File: src/rtl/fusion_frame_sequencer_pkg.sv
// Shared definitions for the frame-fusion sequencer: phase encodings,
// frame-geometry helper and the layout of the write-back tag word.
package fusion_pkg;

  typedef enum logic {
    STATE_AVG  = 1'b0,
    STATE_FUSE = 1'b1
  } fusion_state_e;

  // Beats per frame for a given geometry and datapath width.
  function automatic int unsigned calc_beats(input int unsigned im_len,
                                             input int unsigned im_wid,
                                             input int unsigned units);
    return (im_len * im_wid) / units;
  endfunction

  // Tag word, MSB to LSB: {valid, mode, init, addr[ADDR_W-1:0], out_en, last}.
  localparam int unsigned TAG_LAST_BIT   = 0;
  localparam int unsigned TAG_OUT_EN_BIT = 1;
  localparam int unsigned TAG_ADDR_LSB   = 2;
  localparam int unsigned TAG_CTRL_BITS  = 5;

  function automatic int unsigned tag_width(input int unsigned addr_w);
    return addr_w + TAG_CTRL_BITS;
  endfunction

  function automatic int unsigned tag_init_bit(input int unsigned addr_w);
    return TAG_ADDR_LSB + addr_w;
  endfunction

  function automatic int unsigned tag_mode_bit(input int unsigned addr_w);
    return TAG_ADDR_LSB + addr_w + 1;
  endfunction

  function automatic int unsigned tag_valid_bit(input int unsigned addr_w);
    return TAG_ADDR_LSB + addr_w + 2;
  endfunction

endpackage

File: src/rtl/fusion_frame_sequencer_if.sv
// Input-stream handshake between the upstream source and the sequencer.
interface fusion_frame_sequencer_if;
  logic s_axis_tvalid;
  logic s_axis_tlast;
  logic s_axis_tready;

  modport master (
    output s_axis_tvalid,
    output s_axis_tlast,
    input  s_axis_tready
  );

  modport slave (
    input  s_axis_tvalid,
    input  s_axis_tlast,
    output s_axis_tready
  );
endinterface

File: src/rtl/fusion_frame_sequencer_tag_pipe.sv
// Fixed-latency tag delay line matching the datapath pipeline depth.
// Also reports how many stages currently hold a tag with COUNT_BIT set.
module fusion_tag_pipe #(
  parameter int unsigned WIDTH     = 8,
  parameter int unsigned DEPTH     = 20,
  parameter int unsigned COUNT_BIT = 0,
  localparam int unsigned CNT_W    = $clog2(DEPTH + 1)
) (
  input  logic             clk,
  input  logic             rst_n,
  input  logic [WIDTH-1:0] tag_in,
  output logic [WIDTH-1:0] tag_out,
  output logic [CNT_W-1:0] count
);

  logic [WIDTH-1:0] stage [DEPTH];

  // Shift every cycle; the pipeline cannot stall, bubbles travel as zero tags.
  always_ff @(posedge clk or negedge rst_n) begin
    if (!rst_n) begin
      for (int unsigned i = 0; i < DEPTH; i++) begin
        stage[i] <= '0;
      end
    end else begin
      stage[0] <= tag_in;
      for (int unsigned i = 1; i < DEPTH; i++) begin
        stage[i] <= stage[i-1];
      end
    end
  end

  assign tag_out = stage[DEPTH-1];

  // Population count of flagged tags across every stage, including the one
  // presented on tag_out this cycle (it only reaches the FIFO at the next edge).
  always_comb begin
    count = '0;
    for (int unsigned i = 0; i < DEPTH; i++) begin
      count = count + CNT_W'(stage[i][COUNT_BIT]);
    end
  end

endmodule

File: src/rtl/fusion_frame_sequencer.sv
// Control-plane sequencer for the frame-fusion datapath: beat/frame counting,
// AVG->FUSE phase schedule, BRAM tag issue, latency-matched write-back tags,
// output-FIFO credit throttling and tlast framing check.
module fusion_frame_sequencer
  import fusion_pkg::*;
#(
  parameter int unsigned IM_LEN            = 520,
  parameter int unsigned IM_WID            = 520,
  parameter int unsigned NO_PARALLEL_UNITS = 4,
  parameter int unsigned NO_IMAGES         = 16,
  parameter int unsigned LOG2_NO_OF_IMAGES = 4,
  parameter int unsigned PIPELINE_LATENCY  = 20,
  parameter int unsigned FIFO_DEPTH        = 32,
  localparam int unsigned BEATS  = calc_beats(IM_LEN, IM_WID, NO_PARALLEL_UNITS),
  localparam int unsigned ADDR_W = $clog2(BEATS),
  localparam int unsigned LVL_W  = $clog2(FIFO_DEPTH + 1)
) (
  input  logic                         s_axis_aclk,
  input  logic                         s_axis_aresetn,
  fusion_frame_sequencer_if.slave      s_axis,
  input  logic [LVL_W-1:0]             fifo_level,
  output logic                         dp_valid,
  output logic                         dp_mode,
  output logic                         dp_init,
  output logic [ADDR_W-1:0]            dp_addr,
  output logic                         wb_valid,
  output logic                         wb_mode,
  output logic                         wb_init,
  output logic [ADDR_W-1:0]            wb_addr,
  output logic                         wb_out_en,
  output logic                         wb_last,
  output logic [LOG2_NO_OF_IMAGES-1:0] frame_idx,
  output logic                         state,
  output logic                         frame_done,
  output logic                         tlast_err
);

  localparam int unsigned TAG_W     = tag_width(ADDR_W);
  localparam int unsigned CNT_W     = $clog2(PIPELINE_LATENCY + 1);
  localparam int unsigned INIT_BIT  = tag_init_bit(ADDR_W);
  localparam int unsigned MODE_BIT  = tag_mode_bit(ADDR_W);
  localparam int unsigned VALID_BIT = tag_valid_bit(ADDR_W);

  localparam logic [ADDR_W-1:0]            LAST_BEAT  = ADDR_W'(BEATS - 1);
  localparam logic [LOG2_NO_OF_IMAGES-1:0] LAST_FRAME = LOG2_NO_OF_IMAGES'(NO_IMAGES - 1);

  fusion_state_e                  state_q;
  logic [LOG2_NO_OF_IMAGES-1:0]   frame_idx_q;
  logic [ADDR_W-1:0]              beat_q;
  logic                           tlast_err_q;
  logic                           frame_done_q;

  logic                           accept;
  logic                           ready;
  logic                           out_frame;
  logic                           at_last_beat;
  logic                           frame_end;
  logic                           init_frame;
  logic [CNT_W-1:0]               inflight_out;
  logic [TAG_W-1:0]               tag_in;
  logic [TAG_W-1:0]               tag_out;

  // Issue-side decode, all combinational from the current registers.
  always_comb begin
    out_frame    = (state_q == STATE_FUSE) && (frame_idx_q == LAST_FRAME);
    init_frame   = (state_q == STATE_AVG) && (frame_idx_q == '0);
    ready        = !out_frame ||
                   ((32'(fifo_level) + 32'(inflight_out)) < FIFO_DEPTH);
    accept       = s_axis.s_axis_tvalid && ready;
    at_last_beat = (beat_q == LAST_BEAT);
    frame_end    = accept && (at_last_beat || s_axis.s_axis_tlast);
  end

  assign s_axis.s_axis_tready = ready;

  assign dp_valid = accept;
  assign dp_mode  = logic'(state_q);
  assign dp_init  = init_frame;
  assign dp_addr  = beat_q;

  // Frame/phase state machine, framing check and frame_done pulse.
  always_ff @(posedge s_axis_aclk or negedge s_axis_aresetn) begin
    if (!s_axis_aresetn) begin
      state_q      <= STATE_AVG;
      frame_idx_q  <= '0;
      beat_q       <= '0;
      tlast_err_q  <= 1'b0;
      frame_done_q <= 1'b0;
    end else begin
      frame_done_q <= 1'b0;
      if (accept) begin
        // Early tlast and missing tlast both end the frame; either is an error.
        if (s_axis.s_axis_tlast != at_last_beat) begin
          tlast_err_q <= 1'b1;
        end
        if (frame_end) begin
          beat_q       <= '0;
          frame_done_q <= 1'b1;
          frame_idx_q  <= (frame_idx_q == LAST_FRAME) ? '0 : frame_idx_q + 1'b1;
          if ((state_q == STATE_AVG) && (frame_idx_q == LAST_FRAME)) begin
            state_q <= STATE_FUSE;
          end
        end else begin
          beat_q <= beat_q + 1'b1;
        end
      end
    end
  end

  assign frame_idx  = frame_idx_q;
  assign state      = logic'(state_q);
  assign frame_done = frame_done_q;
  assign tlast_err  = tlast_err_q;

  // Tag issued with every accepted beat; idle cycles inject an all-zero bubble.
  always_comb begin
    tag_in = '0;
    if (accept) begin
      tag_in = {1'b1, logic'(state_q), init_frame, beat_q,
                out_frame, out_frame && frame_end};
    end
  end

  fusion_tag_pipe #(
    .WIDTH     (TAG_W),
    .DEPTH     (PIPELINE_LATENCY),
    .COUNT_BIT (TAG_OUT_EN_BIT)
  ) u_tag_pipe (
    .clk     (s_axis_aclk),
    .rst_n   (s_axis_aresetn),
    .tag_in  (tag_in),
    .tag_out (tag_out),
    .count   (inflight_out)
  );

  assign wb_valid  = tag_out[VALID_BIT];
  assign wb_mode   = tag_out[MODE_BIT];
  assign wb_init   = tag_out[INIT_BIT];
  assign wb_addr   = tag_out[TAG_ADDR_LSB +: ADDR_W];
  assign wb_out_en = tag_out[VALID_BIT] && tag_out[TAG_OUT_EN_BIT];
  assign wb_last   = tag_out[VALID_BIT] && tag_out[TAG_OUT_EN_BIT] && tag_out[TAG_LAST_BIT];

endmodule

File: src/flat_wrapper.sv
// flat-port wrapper written by rule: the top's interface ports become plain ports
module fusion_frame_sequencer_flat import fusion_pkg::*;
#(
  parameter int unsigned IM_LEN            = 520,
  parameter int unsigned IM_WID            = 520,
  parameter int unsigned NO_PARALLEL_UNITS = 4,
  parameter int unsigned NO_IMAGES         = 16,
  parameter int unsigned LOG2_NO_OF_IMAGES = 4,
  parameter int unsigned PIPELINE_LATENCY  = 20,
  parameter int unsigned FIFO_DEPTH        = 32,
  localparam int unsigned BEATS  = calc_beats(IM_LEN, IM_WID, NO_PARALLEL_UNITS),
  localparam int unsigned ADDR_W = $clog2(BEATS),
  localparam int unsigned LVL_W  = $clog2(FIFO_DEPTH + 1)
)
  (s_axis_aclk, s_axis_aresetn, fifo_level, dp_valid, dp_mode, dp_init, dp_addr, wb_valid, wb_mode, wb_init, wb_addr, wb_out_en, wb_last, frame_idx, state, frame_done, tlast_err, s_axis_s_axis_tvalid, s_axis_s_axis_tlast, s_axis_s_axis_tready);
  fusion_frame_sequencer_if s_axis_i ();
  input  logic s_axis_aclk;
  input  logic s_axis_aresetn;
  input  logic [LVL_W-1:0] fifo_level;
  output logic dp_valid;
  output logic dp_mode;
  output logic dp_init;
  output logic [ADDR_W-1:0] dp_addr;
  output logic wb_valid;
  output logic wb_mode;
  output logic wb_init;
  output logic [ADDR_W-1:0] wb_addr;
  output logic wb_out_en;
  output logic wb_last;
  output logic [LOG2_NO_OF_IMAGES-1:0] frame_idx;
  output logic state;
  output logic frame_done;
  output logic tlast_err;
  input wire logic [$bits(s_axis_i.s_axis_tvalid)-1:0] s_axis_s_axis_tvalid;
  input wire logic [$bits(s_axis_i.s_axis_tlast)-1:0] s_axis_s_axis_tlast;
  output wire logic [$bits(s_axis_i.s_axis_tready)-1:0] s_axis_s_axis_tready;
  assign s_axis_i.s_axis_tvalid = s_axis_s_axis_tvalid;
  assign s_axis_i.s_axis_tlast = s_axis_s_axis_tlast;
  assign s_axis_s_axis_tready = s_axis_i.s_axis_tready;
  fusion_frame_sequencer #(.IM_LEN(IM_LEN), .IM_WID(IM_WID), .NO_PARALLEL_UNITS(NO_PARALLEL_UNITS), .NO_IMAGES(NO_IMAGES), .LOG2_NO_OF_IMAGES(LOG2_NO_OF_IMAGES), .PIPELINE_LATENCY(PIPELINE_LATENCY), .FIFO_DEPTH(FIFO_DEPTH)) u_core (.s_axis_aclk(s_axis_aclk), .s_axis_aresetn(s_axis_aresetn), .s_axis(s_axis_i), .fifo_level(fifo_level), .dp_valid(dp_valid), .dp_mode(dp_mode), .dp_init(dp_init), .dp_addr(dp_addr), .wb_valid(wb_valid), .wb_mode(wb_mode), .wb_init(wb_init), .wb_addr(wb_addr), .wb_out_en(wb_out_en), .wb_last(wb_last), .frame_idx(frame_idx), .state(state), .frame_done(frame_done), .tlast_err(tlast_err));
endmodule
File: config.mk
export PLATFORM = asap7
export DESIGN_NAME = fusion_frame_sequencer_flat
export DESIGN_NICKNAME = d
export VERILOG_FILES = /design/src/rtl/fusion_frame_sequencer_pkg.sv /design/src/rtl/fusion_frame_sequencer_if.sv /design/src/rtl/fusion_frame_sequencer_tag_pipe.sv /design/src/rtl/fusion_frame_sequencer.sv /design/src/flat_wrapper.sv
export SDC_FILE = /design/constraint.sdc
export NUM_CORES = 1
export LEC_CHECK = 0
export BUFFER_PORTS_ARGS = -buffer_cell BUFx2_ASAP7_75t_R
export CORE_ASPECT_RATIO = 0.8
export CORE_MARGIN = 1.5
export CORE_UTILIZATION = 55
export CORNER = BC
export DETAILED_ROUTE_END_ITERATION = 6
export HOLD_SLACK_MARGIN = 15.0
export PLACE_DENSITY = 0.77
export SYNTH_ARGS = -nofsm -noshare
export SYNTH_HDL_FRONTEND = slang
export SYNTH_HIERARCHICAL = 1
export SYNTH_MINIMUM_KEEP_SIZE = 0
export SYNTH_SLANG_ARGS = --single-unit
File: constraint.sdc
# times in ps, capacitances in fF
create_clock -name s_axis_aclk -period 730 [get_ports s_axis_aclk]
set_clock_uncertainty 15 [all_clocks]
set_input_delay 146 -clock s_axis_aclk [delete_from_list [all_inputs] [get_ports s_axis_aclk]]
set_output_delay 146 -clock s_axis_aclk [all_outputs]
set_load 2 [all_outputs]
==> impl_metrics.xml, run 1 <==
<?xml version="1.0" encoding="UTF-8"?>
<metrics>
  <group name="floorplan">
    <metric name="chipWidth" unit="µm">25.3</metric>
    <metric name="fp-row-count" unit="">65</metric>
    <metric name="design.die.area" unit="µm²">525</metric>
    <metric name="die_h" unit="µm">20.8</metric>
    <metric name="pin_count" unit="">60</metric>
    <metric name="start_util" unit="">0.559</metric>
    <metric name="core_area" unit="µm²">390</metric>
  </group>
  <group name="cells_and_area">
    <metric name="final.fill_count" unit="">1768</metric>
    <metric name="post_layout_nonfiller_instances" unit="">1911</metric>
    <metric name="utilization" unit="">0.671</metric>
    <metric name="layout.cells.most_common_list" unit="">INVx1, DFFASRHQNx1, TIEHIx1, BUFx2, AND2x2</metric>
    <metric name="growth_of_design_area_from_synthesis_to_finish" unit="%">19.9</metric>
    <metric name="finish.instance_area" unit="µm²">261</metric>
    <metric name="final_common_cell" unit="">INVx1</metric>
    <metric name="design.final.nets" unit="">1791</metric>
    <metric name="num_antenna_cells" unit="">0</metric>
    <metric name="post_route_cells_drive_above_1_share" unit="">0.159</metric>
  </group>
  <group name="placement">
    <metric name="place.gp.congestion" unit="">0.533</metric>
    <metric name="placed_cells" unit="">1763</metric>
    <metric name="post_dp_cell_area" unit="µm²">245</metric>
    <metric name="detailed_place_hpwl" unit="µm">1610</metric>
    <metric name="portBuffers" unit="">59</metric>
    <metric name="dp_slack" unit="ps">15.2</metric>
  </group>
  <group name="hold_path">
    <metric name="hold_class" unit="">reg -&gt; reg</metric>
  </group>
  <group name="detailed_routing">
    <metric name="drc" unit="">0</metric>
    <metric name="drt_wl_total" unit="µm">2530</metric>
    <metric name="detail_route.first_pass.iterations" unit="">4</metric>
    <metric name="drt-wirelength-per-cell" unit="µm">1.32</metric>
    <metric name="via_per_inst" unit="">5.38</metric>
    <metric name="first_iter_violations" unit="">526</metric>
    <metric name="detailroute.via_count" unit="">10300</metric>
    <metric name="antenna_violating_nets_post_route" unit="">0</metric>
  </group>
  <group name="sta">
    <metric name="timing.final.crit_period" unit="ps">759</metric>
    <metric name="setup_viol" unit="">2</metric>
    <metric name="slew_headroom" unit="">-0.467</metric>
    <metric name="setup_ws" unit="ps">-28.6</metric>
    <metric name="worst_tran_pin_value" unit="ps">470</metric>
    <metric name="finalSetupTns" unit="ps">-52.6</metric>
    <metric name="report.final.hold_viol_count" unit="">0</metric>
    <metric name="fmax" unit="MHz">1320</metric>
    <metric name="timing.hold.ws" unit="ps">13.2</metric>
    <metric name="grt_setup_unrepaired" unit="">yes</metric>
    <metric name="timing.final.crit_share" unit="">1.04</metric>
    <metric name="count_of_final_max_slew_check_failures" unit="">89</metric>
  </group>
  <group name="power_and_ir_drop">
    <metric name="netSwitchingPower" unit="mW">0.487</metric>
    <metric name="total_leakage_power" unit="nW">94.0</metric>
    <metric name="netSwitchingFraction" unit="">0.303</metric>
    <metric name="finalPower" unit="mW">1.60</metric>
    <metric name="worst_voltage_drop_across_the_vdd_grid" unit="mV">2.57</metric>
    <metric name="clock_network_power_share" unit="">0.369</metric>
    <metric name="share_seq_of_total_power" unit="">0.475</metric>
    <metric name="pwr_density_cell" unit="nW/µm²">6140</metric>
    <metric name="pwr-share-comb" unit="">0.156</metric>
    <metric name="internal_power" unit="mW">1.12</metric>
  </group>
  <group name="synthesis">
    <metric name="synth-seq-area-share" unit="">0.807</metric>
    <metric name="yosys_warnings" unit="">34</metric>
    <metric name="synth-async-reset-ratio" unit="">1.00</metric>
    <metric name="mappedNetlistArea" unit="µm²">218</metric>
    <metric name="syn_avg_cell_area" unit="µm²">0.192</metric>
    <metric name="postSynth.topFlopCell" unit="">DFFASRHQNx1</metric>
    <metric name="syn_inst" unit="">1134</metric>
    <metric name="number_of_synthesized_register_bits" unit="">464</metric>
    <metric name="synth_cell_types" unit="">41</metric>
  </group>
  <group name="worst_setup_path">
    <metric name="worst-r2r-setup-slack" unit="ps">65</metric>
    <metric name="critical_path.reg2reg.startpoint" unit="">u_core/u_tag_pipe/stage[155]$_DFF_PN0_</metric>
    <metric name="rr_worst_depth" unit="">24</metric>
    <metric name="setup_crit_end" unit="">dp_valid</metric>
    <metric name="timing_worst_setup_path_type" unit="">reg -&gt; out</metric>
    <metric name="critical_path_arrival" unit="ps">598</metric>
    <metric name="critical_path.startpoint_type" unit="">register</metric>
    <metric name="required" unit="ps">569</metric>
    <metric name="startpoint" unit="">u_core/u_tag_pipe/stage[155]$_DFF_PN0_</metric>
    <metric name="critical_path.max_fanout" unit="">4</metric>
    <metric name="cp-end-kind" unit="">output port</metric>
    <metric name="r2r-end" unit="">u_core/frame_idx[0]$_DFFE_PN0P_</metric>
  </group>
  <group name="clock_tree">
    <metric name="worstSkewPairLatency" unit="ps">69</metric>
    <metric name="path_clk_slew" unit="ps">17</metric>
    <metric name="ctsHtreeMaxLevel" unit="">1</metric>
    <metric name="clockRootBuffer" unit="">BUFx8</metric>
    <metric name="tritoncts_clock_tree" unit="">done</metric>
    <metric name="cts_inserted_buffers" unit="">21</metric>
    <metric name="clock-sinks" unit="">464</metric>
    <metric name="cts_buffer_depth" unit="">3</metric>
  </group>
  <group name="global_routing">
    <metric name="grt_first_pass_wirelength" unit="µm">4380</metric>
    <metric name="grt-ovfl-total" unit="">0</metric>
    <metric name="number_of_global_route_vias_before_repair" unit="">9876</metric>
    <metric name="pin_count_of_the_biggest_net_entering_global_routing" unit="">149</metric>
    <metric name="grt_use_total" unit="">0.0604</metric>
  </group>
  <group name="outcome">
    <metric name="violations" unit="">max-slew violations, negative setup slack</metric>
    <metric name="outcome" unit="">finished, violations left</metric>
  </group>
  <group name="job">
    <metric name="max-cap-violations" unit="">0</metric>
  </group>
</metrics>
registers in the layout, summed over array words and instances (netlist names):
name                       count
u_core/u_tag_pipe/tag_out     22
u_core/dp_mode                 1
u_core/dp_addr                17
u_core/tlast_err               1
u_core/frame_done              1
u_core/frame_idx               4
u_core/u_tag_pipe/stage      418
critical path, cell delays in order, from the launching register on:
cell         delay (ps)
DFFASRHQNx1          51
FAx1                 46
INVx1                16
FAx1                 38
INVx1                15
FAx1                 32
INVx1                14
FAx1                 28
INVx1                14
FAx1                 44
AND2x2               23
FAx1                 15
INVx1                15
FAx1                 25
AND3x1               22
AO32x1               22
AO211x2              22
AND3x1               21
AO221x1              21
OA21x2               18
INVx2                 7
BUFx6f               13
layout make-up:
class	instances	area [µm²]	area share
Sequential cell	464	176	0.673
Inverter	487	21.4	0.0819
Tie cell	464	20.3	0.0777
Multi-Input combinational cell	151	18.2	0.0698
Timing Repair Buffer	179	13.7	0.0523
Clock buffer	31	7.65	0.0293
Tap cell	130	3.79	0.0145
Clock inverter	5	0.408	0.00156
synthesized netlist by cell type (all sizes together) (3+ instances only):
library cell	instances	area, µm²
AND3	10	0.875
XNOR2	8	1.28
OR4	6	0.627
NOR2	3	0.262
OA211	7	0.816
NAND2	4	0.350
DFFASRHQN	464	176
BUF	30	2.33
AOI21	13	1.52
AND2	24	2.10
OAI22	4	0.583
OA21	4	0.408
FA	13	2.65
AND4	4	0.408
OAI21	7	0.816
OR2	5	0.467
INV	487	21.3
OR5	4	0.481
OR3	9	0.933
AO21	7	0.612
AOI22	3	0.437
power by group through the flow:
stage | Sequential, mW | Combinational, mW | Clock (mW)
after floorplan | 0.773 | 0.174 | 0
after global placement | 0.777 | 0.213 | 0
after detailed placement | 0.778 | 0.219 | 0
after CTS | 0.762 | 0.249 | 0.601
after global routing | 0.764 | 0.266 | 0.625
final | 0.762 | 0.251 | 0.592
worst min path at each step:
stage               slack, ps                                   start                                endpoint  cells past startpoint
finish                     13  u_core/u_tag_pipe/stage[129]$_DFF_PN0_  u_core/u_tag_pipe/stage[107]$_DFF_PN0_                      1
global placement           16  u_core/u_tag_pipe/stage[421]$_DFF_PN0_  u_core/u_tag_pipe/stage[399]$_DFF_PN0_                      1
detailed placement         16  u_core/u_tag_pipe/stage[181]$_DFF_PN0_  u_core/u_tag_pipe/stage[159]$_DFF_PN0_                      1
global route               15  u_core/u_tag_pipe/stage[320]$_DFF_PN0_  u_core/u_tag_pipe/stage[298]$_DFF_PN0_                      1
CTS                        15  u_core/u_tag_pipe/stage[150]$_DFF_PN0_  u_core/u_tag_pipe/stage[128]$_DFF_PN0_                      1
floorplan                  16  u_core/u_tag_pipe/stage[122]$_DFF_PN0_  u_core/u_tag_pipe/stage[100]$_DFF_PN0_                      1
routing by layer:
| layer | vias up | GRT usage | wire length (µm) |
|---|---|---|---|
| M5 | 0 | 0.0119 | 73 |
| M1 | 3813 | - | - |
| M7 | - | 0 | 0 |
| M2 | 5980 | 0.130 | 834 |
| M3 | 429 | 0.133 | 1390 |
| M4 | 57 | 0.0209 | 225 |
| M6 | 0 | 0 | 0 |
cells by family after synthesis:
logic type / after synthesis / synth area share
buffers and inverters: 517 / 0.109
flip-flops: 464 / 0.807
adder cells (fa/ha/maj): 15 / 0.0134
XOR/XNOR: 9 / 0.00669
AO/OA/AOI/OAI: 57 / 0.0333
AND/OR/NAND/NOR: 70 / 0.0304
other: 2 / 0.000401
repair_timing:
action,in CTS,in global routing
hold endpoints to repair,97,6
setup buffers,8,1
endpoints found under the setup margin,2,2
gates resized for setup,6,1
hold buffers,97,6
pin swaps,15,1
(Power assumes the default switching activity.)
==> run 2: changes to the inputs <==
--- a/config.mk
+++ b/config.mk
@@ -12,7 +12,7 @@
 export CORNER = BC
 export DETAILED_ROUTE_END_ITERATION = 6
 export HOLD_SLACK_MARGIN = 15.0
-export PLACE_DENSITY = 0.77
+export PLACE_DENSITY = 0.83
 export SYNTH_ARGS = -nofsm -noshare
 export SYNTH_HDL_FRONTEND = slang
 export SYNTH_HIERARCHICAL = 1
==> impl_metrics.xml, run 2 (synthesis gave the netlist of run 1 again) <==
<?xml version="1.0" encoding="UTF-8"?>
<metrics>
  <group name="worst_setup_path">
    <metric name="slowest_stage" unit="">FAx1</metric>
    <metric name="worst-r2r-setup-slack" unit="ps">70</metric>
    <metric name="required" unit="ps">569</metric>
    <metric name="startpoint" unit="">u_core/u_tag_pipe/stage[67]$_DFF_PN0_</metric>
    <metric name="critical_path.reg2reg.startpoint" unit="">u_core/u_tag_pipe/stage[67]$_DFF_PN0_</metric>
    <metric name="timing_worst_setup_path_type" unit="">reg -&gt; out</metric>
    <metric name="cpPeakStageDelay" unit="ps">55</metric>
    <metric name="sequence_of_cells_on_the_critical_path" unit="">INVx2, FAx1, FAx1, INVx1, FAx1, INVx1, FAx1, INVx1, FAx1, AND2x2, FAx1, INVx1, FAx1, BUFx3, AND3x1, AO211x2, AND3x1, AO221x1, OA21x2, INVx2, BUFx6f</metric>
    <metric name="critical_path.startpoint_type" unit="">register</metric>
    <metric name="critical_path_arrival" unit="ps">603</metric>
    <metric name="critPathMostFrequentCell" unit="">FAx1</metric>
    <metric name="cp-end-kind" unit="">output port</metric>
    <metric name="path_delay_family" unit="">adder cells</metric>
    <metric name="rr_worst_depth" unit="">24</metric>
    <metric name="r2r-end" unit="">u_core/frame_idx[0]$_DFFE_PN0P_</metric>
    <metric name="number_of_buffers_and_inverters_on_the_critical_path" unit="">8</metric>
    <metric name="critical_path.max_fanout" unit="">4</metric>
  </group>
  <group name="cells_and_area">
    <metric name="design.final.nets" unit="">1784</metric>
    <metric name="final_common_cell" unit="">INVx1</metric>
    <metric name="seq_area" unit="µm²">176</metric>
    <metric name="num_antenna_cells" unit="">0</metric>
    <metric name="growth_of_design_area_from_synthesis_to_finish" unit="%">20.4</metric>
    <metric name="finish.instance_area" unit="µm²">262</metric>
    <metric name="utilization" unit="">0.674</metric>
    <metric name="multiInputGateArea" unit="µm²">18.2</metric>
    <metric name="post_layout_nonfiller_instances" unit="">1906</metric>
    <metric name="post_route_cells_drive_above_1_share" unit="">0.157</metric>
    <metric name="regMostFlops" unit="">u_core/u_tag_pipe/stage</metric>
    <metric name="largest_register_ffs" unit="">418</metric>
    <metric name="layout.cells.most_common_list" unit="">INVx1, DFFASRHQNx1, TIEHIx1, BUFx2, AND2x2</metric>
    <metric name="final.fill_count" unit="">1535</metric>
  </group>
  <group name="detailed_routing">
    <metric name="drt-wirelength-per-cell" unit="µm">1.40</metric>
    <metric name="antenna_violating_nets_post_route" unit="">0</metric>
    <metric name="drt_wl_total" unit="µm">2670</metric>
    <metric name="drc" unit="">0</metric>
    <metric name="detailroute.via_count" unit="">10400</metric>
    <metric name="first_iter_violations" unit="">339</metric>
    <metric name="detail_route.first_pass.iterations" unit="">4</metric>
    <metric name="via_per_inst" unit="">5.44</metric>
  </group>
  <group name="clock_tree">
    <metric name="ctsHtreeMaxLevel" unit="">1</metric>
    <metric name="clockRootBuffer" unit="">BUFx8</metric>
    <metric name="worstSkewPairLatency" unit="ps">72</metric>
    <metric name="tritoncts_clock_tree" unit="">done</metric>
    <metric name="clock-sinks" unit="">464</metric>
    <metric name="cts_buffer_depth" unit="">3</metric>
    <metric name="cts_inserted_buffers" unit="">21</metric>
    <metric name="path_clk_slew" unit="ps">16</metric>
  </group>
  <group name="sta">
    <metric name="slew_headroom" unit="">0.283</metric>
    <metric name="timing.final.crit_period" unit="ps">764</metric>
    <metric name="fmax" unit="MHz">1310</metric>
    <metric name="count_of_final_max_slew_check_failures" unit="">0</metric>
    <metric name="grt_setup_unrepaired" unit="">yes</metric>
    <metric name="report.final.hold_viol_count" unit="">0</metric>
    <metric name="setup_viol" unit="">2</metric>
    <metric name="setup_ws" unit="ps">-33.8</metric>
    <metric name="timing.final.crit_share" unit="">1.05</metric>
    <metric name="timing.hold.ws" unit="ps">13.7</metric>
    <metric name="worst_tran_pin_value" unit="ps">230</metric>
  </group>
  <group name="power_and_ir_drop">
    <metric name="total_leakage_power" unit="nW">94.4</metric>
    <metric name="worst_voltage_drop_across_the_vdd_grid" unit="mV">2.49</metric>
    <metric name="pwr_density_cell" unit="nW/µm²">6260</metric>
  </group>
  <group name="floorplan">
    <metric name="fp-row-count" unit="">65</metric>
    <metric name="die_h" unit="µm">20.8</metric>
    <metric name="design.die.area" unit="µm²">525</metric>
    <metric name="pin_count" unit="">60</metric>
    <metric name="chipWidth" unit="µm">25.3</metric>
    <metric name="core_area" unit="µm²">390</metric>
    <metric name="start_util" unit="">0.559</metric>
  </group>
  <group name="hold_path">
    <metric name="hold_class" unit="">reg -&gt; reg</metric>
    <metric name="hold-path-endpoint" unit="">u_core/u_tag_pipe/stage[300]$_DFF_PN0_</metric>
    <metric name="hp-start" unit="">u_core/u_tag_pipe/stage[322]$_DFF_PN0_</metric>
    <metric name="min_delay_path_depth" unit="">1</metric>
  </group>
  <group name="global_routing">
    <metric name="grt_first_pass_wirelength" unit="µm">4550</metric>
    <metric name="grt-ovfl-total" unit="">0</metric>
    <metric name="pin_count_of_the_biggest_net_entering_global_routing" unit="">192</metric>
    <metric name="number_of_global_route_vias_before_repair" unit="">10200</metric>
    <metric name="grt_use_total" unit="">0.0628</metric>
  </group>
  <group name="outcome">
    <metric name="outcome" unit="">finished, violations left</metric>
    <metric name="violations" unit="">negative setup slack</metric>
  </group>
  <group name="placement">
    <metric name="portBuffers" unit="">59</metric>
    <metric name="place.gp.congestion" unit="">0.539</metric>
    <metric name="detailed_place_hpwl" unit="µm">1720</metric>
    <metric name="placed_cells" unit="">1762</metric>
    <metric name="post_dp_cell_area" unit="µm²">245</metric>
  </group>
  <group name="job">
    <metric name="max-cap-violations" unit="">0</metric>
  </group>
</metrics>
-- run 2: worst max path at each step --
stage	endpoint	slack [ps]	cells past startpoint
after floorplan	dp_valid	0.4	21
after global placement	dp_valid	32	20
after detailed placement	dp_valid	15	20
after CTS	dp_valid	-32	21
after global routing	dp_valid	-58	21
final	dp_valid	-34	21
-- run 2: timing repair --
item | 4_1_cts | 5_1_grt
cloned | 0 | 0
setup endpoints to repair | 2 | 2
setup buffers | 8 | 2
pin swaps | 14 | 8
resized for setup | 5 | 2
endpoints found under the hold margin | 86 | 8
hold buffers | 86 | 8
-- run 2: final cells by class --
cell class,instances,area share
Multi-Input combinational cell,151,0.0695
Sequential cell,464,0.670
Clock inverter,7,0.00417
Clock buffer,31,0.0308
Tie cell,464,0.0773
Timing Repair Buffer,172,0.0520
Inverter,487,0.0816
Tap cell,130,0.0144
-- run 2: metrics by stage --
stage               TNS, ps  total power [mW]  setup WS (ps)
finish                -63.7              1.64          -33.8
global route           -113              1.69          -57.9
CTS                   -59.6              1.64          -31.9
detailed placement        0             0.997           14.6
global placement          0             0.990           32.2
floorplan                 0             0.947          0.400
-- run 2: report_power, final --
group / total, mW / internal, mW / switching (mW) / leakage, nW
clock network: 0.627 / 0.317 / 0.310 / 8.51
registers: 0.761 / 0.723 / 0.0383 / 47.8
logic: 0.254 / 0.102 / 0.152 / 38.1
-- run 2: layer usage --
metal  vias up  track usage  wire [µm]
M6           0            0          0
M3         478        0.143       1540
M2        6036        0.132        824
M7           -            0          0
M4          55       0.0202        241
M5           0       0.0107         61
M1        3800            -          -
